File: config.mk
export PLATFORM = asap7
export DESIGN_NAME = rom_pattern_loader
export DESIGN_NICKNAME = d
export VERILOG_FILES = /design/src/rtl/rom_pattern_loader.sv
export SDC_FILE = /design/constraint.sdc
export NUM_CORES = 1
export LEC_CHECK = 0
export BUFFER_PORTS_ARGS = -buffer_cell BUFx2_ASAP7_75t_R
export CORE_MARGIN = 0.5
export CORE_UTILIZATION = 45
export CORNER = BC
export CTS_BUF_LIST = BUFx8_ASAP7_75t_R
export CTS_CLUSTER_SIZE = 16
export DETAILED_ROUTE_END_ITERATION = 10
export HOLD_SLACK_MARGIN = 3.0
export PLACE_DENSITY = 0.73
export SLEW_MARGIN = 0
export SYNTH_ARGS = -nofsm -noshare
export SYNTH_HDL_FRONTEND = slang
export SYNTH_SLANG_ARGS = --single-unit
File: constraint.sdc
# times in ps, capacitances in fF
create_clock -name clk -period 290 [get_ports clk]
set_input_delay 58 -clock clk [delete_from_list [all_inputs] [get_ports clk]]
set_output_delay 58 -clock clk [all_outputs]
set_load 1 [all_outputs]
File: src/rtl/rom_pattern_loader.sv
// Fills the SoC program ROM through the rom_loader handshake before the CPU is released.
// Each session streams a run-time number of words in one of four pattern modes, with a per-word timeout.
module rom_pattern_loader #(
  parameter int                    DATA_WIDTH     = 16,
  parameter int                    CNT_WIDTH      = 16,
  parameter int                    SETUP_CYCLES   = 2,
  parameter int                    TIMEOUT_CYCLES = 1024,
  parameter logic [DATA_WIDTH-1:0] LFSR_TAPS      = 16'hB400
) (
  input  logic                  clk,
  input  logic                  reset,
  input  logic                  run,
  input  logic [1:0]            mode,
  input  logic [DATA_WIDTH-1:0] base,
  input  logic [CNT_WIDTH-1:0]  words_to_load,
  output logic                  rom_loader_reset,
  output logic                  rom_loader_load,
  output logic [DATA_WIDTH-1:0] rom_loader_data,
  input  logic                  rom_loader_load_received,
  input  logic                  rom_loader_ack,
  output logic                  busy,
  output logic                  done_loading,
  output logic                  error,
  output logic [CNT_WIDTH-1:0]  words_loaded
);

  typedef enum logic [2:0] {
    IDLE, SETUP, PRESENT, WAIT_RECV, WAIT_ACK, DONE, ERROR
  } state_t;

  localparam logic [31:0] SETUP_LAST = 32'(SETUP_CYCLES - 1);
  localparam logic [31:0] TMO_LAST   = 32'(TIMEOUT_CYCLES - 1);

  state_t                  state;
  logic                    run_armed;
  logic [1:0]              mode_q;
  logic [CNT_WIDTH-1:0]    count_q;
  logic [DATA_WIDTH-1:0]   word;
  logic [31:0]             setup_cnt;
  logic [31:0]             tmo_cnt;
  logic                    start;
  logic                    tmo_hit;
  logic [CNT_WIDTH-1:0]    loaded_next;

  function automatic logic [DATA_WIDTH-1:0] next_word(input logic [1:0] m,
                                                      input logic [DATA_WIDTH-1:0] w);
    case (m)
      2'd0:    next_word = w + 1'b1;
      2'd1:    next_word = w;
      2'd2:    next_word = {w[DATA_WIDTH-2:0], w[DATA_WIDTH-1]};
      default: next_word = w[0] ? ((w >> 1) ^ LFSR_TAPS) : (w >> 1);
    endcase
  endfunction

  // run_armed remembers that run was seen low, so a level held across reset is not an edge.
  assign start       = run && run_armed && (state == IDLE || state == DONE || state == ERROR);
  assign tmo_hit     = (TIMEOUT_CYCLES != 0) && (tmo_cnt == TMO_LAST);
  assign loaded_next = words_loaded + 1'b1;
  assign rom_loader_data = word;

  // NOTE: every register here is state, so all assignments are non-blocking; blocking ones
  // would make the result depend on statement order and on other always blocks.
  always_ff @(posedge clk) begin
    if (reset) begin
      state            <= IDLE;
      run_armed        <= ~run;
      mode_q           <= 2'd0;
      count_q          <= '0;
      word             <= '0;
      setup_cnt        <= '0;
      tmo_cnt          <= '0;
      rom_loader_reset <= 1'b0;
      rom_loader_load  <= 1'b0;
      busy             <= 1'b0;
      done_loading     <= 1'b0;
      error            <= 1'b0;
      words_loaded     <= '0;
    end else begin
      run_armed <= ~run;
      case (state)
        IDLE, DONE, ERROR: begin
          if (start) begin
            error        <= 1'b0;
            words_loaded <= '0;
            mode_q       <= mode;
            count_q      <= words_to_load;
            setup_cnt    <= '0;
            word         <= (mode == 2'd3 && base == '0) ? DATA_WIDTH'(1) : base;
            if (words_to_load == '0) begin
              state        <= DONE;
              done_loading <= 1'b1;
              busy         <= 1'b0;
            end else begin
              state            <= SETUP;
              done_loading     <= 1'b0;
              busy             <= 1'b1;
              rom_loader_reset <= 1'b1;
            end
          end
        end
        SETUP: begin
          if (setup_cnt == SETUP_LAST) begin
            state           <= PRESENT;
            rom_loader_load <= 1'b1;
          end else begin
            setup_cnt <= setup_cnt + 1'b1;
          end
        end
        PRESENT: begin
          state   <= WAIT_RECV;
          tmo_cnt <= '0;
        end
        WAIT_RECV: begin
          if (rom_loader_load_received) begin
            state           <= WAIT_ACK;
            rom_loader_load <= 1'b0;
            tmo_cnt         <= '0;
          end else if (tmo_hit) begin
            state            <= ERROR;
            error            <= 1'b1;
            busy             <= 1'b0;
            rom_loader_load  <= 1'b0;
            rom_loader_reset <= 1'b0;
          end else begin
            tmo_cnt <= tmo_cnt + 1'b1;
          end
        end
        WAIT_ACK: begin
          if (rom_loader_ack) begin
            words_loaded <= loaded_next;
            if (loaded_next == count_q) begin
              state            <= DONE;
              done_loading     <= 1'b1;
              busy             <= 1'b0;
              rom_loader_reset <= 1'b0;
            end else begin
              word            <= next_word(mode_q, word);
              state           <= PRESENT;
              rom_loader_load <= 1'b1;
            end
          end else if (tmo_hit) begin
            state            <= ERROR;
            error            <= 1'b1;
            busy             <= 1'b0;
            rom_loader_load  <= 1'b0;
            rom_loader_reset <= 1'b0;
          end else begin
            tmo_cnt <= tmo_cnt + 1'b1;
          end
        end
        default: state <= IDLE;
      endcase
    end
  end

endmodule

---- Word level (Yosys, flattened, before mapping) ----
Cells that the tools add are included.
storage, ports and cells
  register bits ........................... 123
  output and inout bits ................... 37
cells by class
  add/subtract/negate cells ............... 4
  equality and inequality tests ........... 24
  mux-type cells .......................... 54
  bitwise gates (word level) .............. 2
  reductions and logical operators ........ 26
operators by type and width
  cell                   count
  $mux 32                5
  $mux 16                7
  $pmux 32 s3            1
  $add 32x1->32 const B  2
  $pmux 16 s2            2
  $pmux 32 s2            1
  $pmux 16 s3            1
  $add 16x1->16 const B  2
  $eq 32x1->1 const B    1
  $eq 32x10->1 const B   1
  $logic_not 16->1       2
  $mux 1                 24
  $mux 3                 7
  $ne 2x2->1 const B     10
  $eq 16x16->1           1
  $pmux 3 s5             1
  $pmux 1 s3             4
  $reduce_and 4->1       3
  $reduce_and 5->1       2
  $eq 3x3->1 const B     3
  $reduce_and 3->1       3
  $reduce_bool 3->1      3
  $eq 3x2->1 const B     2
  $ne 3x3->1 const B     2
  13 further kinds       20

---- Depth between registers and ports, before layout ----
Gate-level depths: netlist (run 1).
  depth after elaboration ................. 6
  depth in mapped cells ................... 12
  depth with buffers taken out ............ 8

---- Least setup slack after synthesis (run 1) ----
No wires, ideal clock.
  path type ............................... register to register
  start point ............................. reg tmo_cnt[10]
  end point ............................... reg tmo_cnt[29]
  data arrival time ....................... 291.2 ps
  slack ................................... -16.1 ps
  stages on the path, launching flop included .. 9
  path buffers ............................ 0
  period minus slack after synthesis ...... 306.1 ps
  cell sequence ........................... DFFHQNx1 OR4x1 OR4x1 OR4x2 OR5x1 OR4x1 OR3x1 XOR2x2 AND2x4
between the ends
  cells in the longest elaborated chain, start to end .. 4
ends and longest elaborated chain
  item                                           RTL line      text
  start: declaration                             40            logic [31:0] tmo_cnt;
  start signal: assignment                       125           tmo_cnt <= tmo_cnt + 1'b1;
  start signal: assignment                       148           tmo_cnt <= tmo_cnt + 1'b1;
  $add 32x1->32 or $eq 32x10->1 (tied branches)  125, 148, 57
  $mux 32 (*)                                    118, 141
  $mux 32 (on tied branches)                     129, 114
  $pmux 32 s3 (*)                                80            case (state)
Mark *: on every way between the ends. The rest lies on a longest branch, timed or not. The select of a mux whose other input is x is not followed.
A chain may end at the register's enable or synchronous reset.

---- Worst setup path in the final report (run 1) ----
  start point ............................. reg words_loaded[3]
  end point ............................... reg word[11], in the netlist rom_loader_data[11]
between the ends
  cells in the longest elaborated chain, start to end .. 4
ends and longest elaborated chain
  item                               RTL line  text
  start: declaration                 24        output logic [CNT_WIDTH-1:0] words_loaded
  start signal: assignment           130       words_loaded <= loaded_next;
  $add 16x1->16                      58        assign loaded_next = words_loaded + 1'b1;
  $eq 16x16->1                       131       if (loaded_next == count_q) begin
  $ne 2x2->1 (no source line)        --
  $reduce_and 5->1 (no source line)  --
  end signal: assignment             88        word <= (mode == 2'd3 && base == '0) ? DATA_WIDTH'(1) : base;
  end signal: assignment             137       word <= next_word(mode_q, word);
  end: declaration                   38        logic [DATA_WIDTH-1:0] word;
Every way passes these cells.

==> results.txt, run 1 <==
The boundary pin count is 76. The final number of hold-violating endpoints came out at 0. Dividing total power by cell area gives a power density of 19,300 nW/um^2. At the pin with the least slew margin, the transition time is 111 ps. In this run the number of H-tree levels came out at 4.

After detailed routing, the number of vias per cell comes to 7.58. After clock tree synthesis, the clock-pin slew on the worst setup and hold paths is 12 ps. The critical path buffer and inverter count came out at 1. The routed design could run at a clock period as short as 284 ps. The die is 16.5 um tall. The area added between synthesis and finish came out at 13.0%. At the end of routability-driven placement, the weighted congestion stood at 0.553.

The number of nets in the final layout is 987. The number of optimization iterations in the first detailed-route pass came out at 4. The setup skew after layout is 3.56 ps. The total design power came out at 2350 uW.

The worst endpoint data arrival time is 318 ps. Among all cell types in the netlist, the one instantiated most often is DFFHQNx1_ASAP7_75t_R. The CTS tree is built. The total number of clock tree sinks is 123. The antenna diode instance count is 0. Ranked by instance count, the synthesized netlist is headed by 123 x DFFHQNx1_ASAP7_75t_R, 74 x NAND2x1_ASAP7_75t_R, 69 x INVx1_ASAP7_75t_R. The net count after synthesis came out at 891. Counting along the longest clock path gives a buffer depth of 2. The analysis attributes to cell leakage a power of 0.0808 uW. The M4 track demand over resource came out at 2.77%. The maximum vdd ir drop came out at 0.00619 V. In this run the tightest slew margin relative to its limit is 65.3%. The max-slew violation count is 0. The horizontal die dimension is 16.5 um. Entering global routing, the biggest net connects 44 pins.

The number of hold buffers added after CTS is 0. Walking the worst path, the cells encountered are OR4x1, OR4x1, OR4x1, XNOR2x1, AND3x1, OA21x2, BUFx4f, AO32x1, AOI221x1. Ranked by total cell area, the synthesized netlist is headed by DFFHQNx1_ASAP7_75t_R 33%, NAND2x1_ASAP7_75t_R 6.0%, OR3x1_ASAP7_75t_R 5.4%, AND3x1_ASAP7_75t_R 5.0%, OA211x2_ASAP7_75t_R 4.2%.

The die covers 271 sq um. The number of placement rows came out at 57. The top achievable clock speed came out at 3520 MHz. Synthesis handed over a netlist of 852 instances. The number of I/O port buffers came out at 75. The via count of the first global-routing pass is 7,403.

For this run, the number of Yosys warnings is 1. The estimated wirelength of the detail-placed design is 1530 um. Across the run, the number of max-cap violations was 0. The register-to-register path setup slack is 6 ps. Setup repair after global routing left no endpoint under its margin. The first global-routing pass estimated 3460 um of wire. The average wire length per cell after detail routing is 1.99 um. The wire length reported by the detailed router came out at 2140 um. The final critical-path share of the clock period is 98.0%. Synthesis instantiated 38 different standard cells from the library. The area share of the largest cell type after synthesis came out at 33.3%. Counting stages on the worst path, the most repeated cell is OR4x1_ASAP7_75t_R. Buffers inserted during clock tree synthesis total 17. Among all stages on the critical path, the largest delay is contributed by DFFHQNx1_ASAP7_75t_R.

The effective utilization at floorplan is 45.5%. The sequential fraction of the synthesis area came out at 33.3%. The most used flip-flop cell after synthesis is DFFHQNx1_ASAP7_75t_R. The cell area after synthesis came out at 108 sq um. The worst setup path is captured at a flop.

Counting flops with an async set or reset pin after synthesis yields a share of 0%. The floorplan core area is 237 sq um. Summed over all instances, the cell type with the most area after synthesis is DFFHQNx1_ASAP7_75t_R.

The fraction of final layout cells with drive strength greater than 1 is 35.8%. The final-layout fill cell count is 1,224. The clock insertion delay at the later pin of the skew report is 48 ps.

The maximum fanout count along the critical path is 14. The flow ran to the end, and the final reports show no timing, DRC or antenna violations. The count of nets left with antenna violations once routing finished came out at 0. The layer flagged by global routing as most heavily used is M2. The delay of the slowest cell on the worst path is 38 ps. In the global route stage, M2 resource usage came out at 23.8%. The final count of negative-setup-slack endpoints came out at 0. The final instance count without filler cells is 1,075.

A synthesized cell averages 0.126 sq um. The detailed router placed 8,148 vias in this run. Final hold analysis gives a worst-case slack of 16.8 ps. The flip-flop and latch count after synthesis came out at 123. The startpoint type of the worst setup path is a flop.

In the global route stage, overall resource usage came out at 9.85%. At the worst endpoint, the required time is 324 ps. The remaining global-route overflow came out at 0. Clock tree synthesis selected as its root buffer the cell BUFx8_ASAP7_75t_R. The worst setup path is of the flop to flop kind. The placed cell count came out at 1,042.

The cell type group with the largest total delay on the critical path is simple AND/OR/NAND/NOR gates. The tightest min-delay check is of the input port to flop type. The DRC violations left is 0. The starting DRC count in detailed routing came out at 246.

The M3 layer usage reported by global route came out at 19.2%.
## registers in the layout, summed over array words and instances (netlist names), 2 cells and up
name and count:
mode_q 2, tmo_cnt 32, state 3, rom_loader_data 16, words_loaded 16, count_q 16, setup_cnt 32
## power by group
group | switching (uW) | leakage (uW) | internal [uW]
clock network | 272 | 0.00327 | 287
registers | 85.3 | 0.0202 | 765
logic | 487 | 0.0574 | 450
## path summary, 6_finish.rpt
kind | start | endpoint | cells past startpoint
max reg2reg | words_loaded[3]$_SDFFE_PP0P_ | rom_loader_data[11]$_SDFFE_PP0P_ | 9
min reg2reg | tmo_cnt[7]$_SDFFE_PP0P_ | tmo_cnt[7]$_SDFFE_PP0P_ | 1
min | run | run_armed$_DFF_P_ | 2
max | words_loaded[3]$_SDFFE_PP0P_ | rom_loader_data[11]$_SDFFE_PP0P_ | 9
## metal layers
layer | up-vias | wire, um
M3 | 422 | 1040
M4 | 64 | 190
M2 | 4433 | 868
M5 | 0 | 41
M6 | 0 | 0
M1 | 3229 | -
M7 | - | 0
## kinds of logic after synthesis
group           after synthesis  share of synthesized area (%)
compound gates              195                           21.2
xor+xnor                     52                           7.76
buf+inv                     120                           6.54
flops                       123                           33.3
simple gates                362                           31.1
## area by class of cell
cell class / count / area (sq um) / share of cell area (%)
tap: 114 / 3.32 / 2.73
clock inverter: 15 / 1.05 / 0.863
inverter: 69 / 3.03 / 2.49
timing repair buffer: 128 / 10.4 / 8.53
sequential: 123 / 35.9 / 29.5
multi-input combinational: 609 / 65.0 / 53.5
clock buffer: 17 / 2.97 / 2.44
## per-stage QoR
step | cell area, sq um | utilization, % | worst slack, ps | TNS (ps)
2_1_floorplan | 108 | - | -11.4 | -19.9
3_3_place_gp | 117 | 49.5 | -3.95 | -3.95
3_5_place_dp | 117 | 49.5 | -6.95 | -6.95
4_1_cts | 121 | 51.2 | 2.79 | 0
5_1_grt | 122 | 51.4 | 1.61 | 0
6_report | 122 | 51.4 | 5.66 | 0
## what timing repair did
item,4_1_cts,5_1_grt
pin swaps,0,3
resized for setup,1,4
setup endpoints to repair,1,3
setup buffers,0,1
## cell usage in the layout (no fill, tap or decap), drive strengths merged, types with 30 or more instances in the layout
master,netlist,final
BUF,51,145
DFFHQN,123,123
INV,69,84
NAND2,75,75
OR3,68,68
AND3,61,61
AO21,41,41
OA211,39,39
AND2,32,32
OR4,31,31
OAI21,30,30
Note: power is estimated with default switching activity, not from simulation.
==> inputs of run 2 (changes only) <==
--- a/config.mk
+++ b/config.mk
@@ -6,14 +6,15 @@
 export NUM_CORES = 1
 export LEC_CHECK = 0
 export BUFFER_PORTS_ARGS = -buffer_cell BUFx2_ASAP7_75t_R
+export CAP_MARGIN = 20
 export CORE_MARGIN = 0.5
-export CORE_UTILIZATION = 45
+export CORE_UTILIZATION = 30
 export CORNER = BC
 export CTS_BUF_LIST = BUFx8_ASAP7_75t_R
 export CTS_CLUSTER_SIZE = 16
 export DETAILED_ROUTE_END_ITERATION = 10
 export HOLD_SLACK_MARGIN = 3.0
-export PLACE_DENSITY = 0.73
+export PLACE_DENSITY = 0.56
 export SLEW_MARGIN = 0
 export SYNTH_ARGS = -nofsm -noshare
 export SYNTH_HDL_FRONTEND = slang
==> run 2 against run 1 <==
Effect of this change: critical path depth is the same; power grew 4.7%; largest cell class unchanged; via count down 1.1%; die area grew 47%; sequential power shrank 0.6%; final cell count increased by 2.9%; non-clock buffer count grew 5; critical path type unchanged; largest power group unchanged; register-to-register slack got worse by 2 ps; core utilization decreased by 16 points; critical endpoint unchanged; setup slack got worse by 2.3 ps.
==> results.txt, run 2 (synthesis results as in run 1) <==
The number of max-cap violations came out at 0. The via total after detailed routing came out at 8,060. Input and output buffers added on the ports amount to 75. Global routing consumed, over all layers together, 7.18% of the routing resources. The DRC violations left is 0. The final critical-path share of the clock period is 98.8%. Along the worst hold path, the cell count comes to 2. For hold timing, the worst endpoint is run_armed$_DFF_P_. The flow ran to the end, and the final reports show no timing, DRC or antenna violations.

Walking the worst path, the cells encountered are OR4x1, OR4x1, OR4x1, XNOR2x1, AND3x1, OA21x2, BUFx4f, AO32x1, AOI221x1. Among the stages of the critical path, the cell type that occurs most often is OR4x1_ASAP7_75t_R. Once the floorplan was initialized, standard cells occupied 30.1% of the core. The horizontal die dimension came out at 19.9 um. The final instance count without filler cells came out at 1,106. The H-tree depth is 4.

Clock tree synthesis found a total of 123 sinks. The worst reg-to-reg path cell count is 9. The count of nets left with antenna violations after detail routing came out at 0. The die covers 398 sq um. The switching power as a share of total power is 37.5%. The total design power came out at 2460 uW. The maximum fanout count along the critical path came out at 10. The startpoint identified for the worst hold timing path is run. The floorplan step set the die height to 19.9 um.

The estimated wirelength of the detail-placed design is 1690 um. Across all register-to-register paths, the minimum setup slack is 3 ps. The final count of negative-setup-slack endpoints came out at 0. The CTS tree is built.

The critical path buffer and inverter count is 1. The worst endpoint data arrival time came out at 322 ps. The starting DRC count in detailed routing came out at 159.

The origin of the critical flop-to-flop path is words_loaded[2]$_SDFFE_PP0P_. The floorplan core area is 357 sq um. The commonest non-fill, non-tap cell in the layout is DFFHQNx1_ASAP7_75t_R.

The number of placement rows came out at 70. The area added between synthesis and finish is 16.1%. The startpoint type of the worst setup path is a flop. Leaving out fill and tap cells, the most frequent cells in the layout are 123 x DFFHQNx1_ASAP7_75t_R, 75 x BUFx2_ASAP7_75t_R, 73 x NAND2x1_ASAP7_75t_R.

The number of nets in the final layout is 992. The critical path is of the flop to flop type. The worst path required time came out at 325 ps.

After detailed routing, the total wire length is 2320 um. The proportion of power drawn by flip-flops and latches is 34.5%. Setup repair after global routing could not meet its margin everywhere. The combinational fraction of design power is 38.7%. The endpoint of the worst register-to-register path is rom_loader_data[11]$_SDFFE_PP0P_. The delay of the slowest cell on the worst path is 39 ps. The boundary pin count is 76. The clock transition time at the flip-flop clock pins of the worst setup and hold paths came out at 14 ps.

The max-slew violation count is 0. In the final layout, the registers with the most flip-flops are setup_cnt: 32 flops, tmo_cnt: 32 flops. The pin count of the biggest net entering global routing is 44. The static leakage is 0.0822 uW. The setup skew after layout came out at 4.16 ps. The number of vias per cell after detailed routing came out at 7.29. The total internal power came out at 1540 uW. The via count of the first global-routing pass came out at 7,257. The number of hold buffers added after CTS is 0. The congestion estimate from routability-driven global placement came to 0.561. In this run the tightest slew margin relative to its limit is 60.1%. The remaining global-route overflow came out at 0.

The total clock buffers created by CTS is 17. The clock power share is 26.8%. The number of optimization iterations in the first detailed-route pass is 3. The root cell of the clock tree is BUFx8_ASAP7_75t_R. The number of placed instances, taps included, is 1,070. After detailed routing, the average wire length per cell comes to 2.09 um. STA classifies the critical path endpoint as a flop.

Cells with a size suffix above 1 make up 36.5% of the layout. After routing, the total negative slack on setup checks comes to 0 ps. The slowest stage of the critical path belongs to the cell DFFHQNx1_ASAP7_75t_R.

The time the worst path needs with I/O delays and setup is 287 ps. The tightest min-delay check is of the input port to flop type. Based on the critical path, the design can be clocked at up to 3490 MHz. The maximum vdd ir drop came out at 0.00588 V. The switching power total came out at 920 uW. In this run the power density over the cells is 19,600 nW/um^2. The global-route wire length before repair came out at 3660 um. The clock insertion delay at the later pin of the skew report came out at 50 ps. The number of buffers on the longest clock path came out at 2.

The antenna diode instance count is 0. The cell type group with the largest total delay on the critical path is simple AND/OR/NAND/NOR gates. The final number of hold-violating endpoints came to 0. The transition time at the pin with the least slew margin came out at 128 ps. The final design utilization came out at 35.0%.
-- run 2: worst register-to-register path: stages, from the launching register on --
cell                  delay [ps]
DFFHQNx1_ASAP7_75t_R          39
OR4x1_ASAP7_75t_R             35
OR4x1_ASAP7_75t_R             36
OR4x1_ASAP7_75t_R             36
XNOR2x1_ASAP7_75t_R           22
AND3x1_ASAP7_75t_R            16
OA21x2_ASAP7_75t_R            28
BUFx4f_ASAP7_75t_R            23
AO32x1_ASAP7_75t_R            27
AOI221x1_ASAP7_75t_R          12
-- run 2: final cells by class --
cell class	instances	area, sq um
Tap cell	140	4.08
Clock inverter	15	3.22
Multi-Input combinational cell	609	65.0
Inverter	69	3.03
Fill cell	1663	232
Clock buffer	17	2.97
Timing Repair Buffer	133	10.9
Sequential cell	123	35.9
-- run 2: repair_timing --
action,CTS,global route
gates resized for setup,1,2
pin swaps,1,2
setup buffers,1,3
endpoints found under the setup margin,2,8
-- run 2: power groups by stage --
stage	Clock [uW]	Combinational [uW]	Sequential (uW)
floorplan	0	823	842
global placement	0	941	869
detailed placement	0	940	868
CTS	667	945	847
global route	688	998	852
finish	659	951	846
-- run 2: per-layer routing --
metal	vias up	GRT usage [%]	wire, um
M1	3239	-	-
M7	-	0	0
M5	0	1.44	34
M2	4370	18.0	1010
M3	402	13.7	1080
M4	49	1.88	189
M6	0	0	0
-- run 2: worst max-delay path by stage --
stage | startpoint | to | slack, ps | cells past startpoint
final | words_loaded[2]$_SDFFE_PP0P_ | rom_loader_data[11]$_SDFFE_PP0P_ | 3 | 9
after global routing | words_loaded[2]$_SDFFE_PP0P_ | rom_loader_data[11]$_SDFFE_PP0P_ | -3 | 9
after CTS | words_loaded[2]$_SDFFE_PP0P_ | rom_loader_data[11]$_SDFFE_PP0P_ | 1 | 9
after detailed placement | state[2]$_SDFFE_PP0P_ | words_loaded[3]$_SDFFE_PP0P_ | -3 | 8
after global placement | state[2]$_SDFFE_PP0P_ | words_loaded[3]$_SDFFE_PP0P_ | -5 | 8
after floorplan | tmo_cnt[5]$_SDFFE_PP0P_ | tmo_cnt[29]$_SDFFE_PP0P_ | -11 | 8
-- run 2: stage by stage --
step / setup WS, ps / hold WS, ps / instance area, sq um
finish: 3.39 / 15.1 / 125
global route: -3.33 / 13.1 / 125
CTS: 1.37 / 11.5 / 124
detailed placement: -3.40 / 38.6 / 118
global placement: -4.53 / 38.4 / 118
floorplan: -11.4 / 36.9 / 108
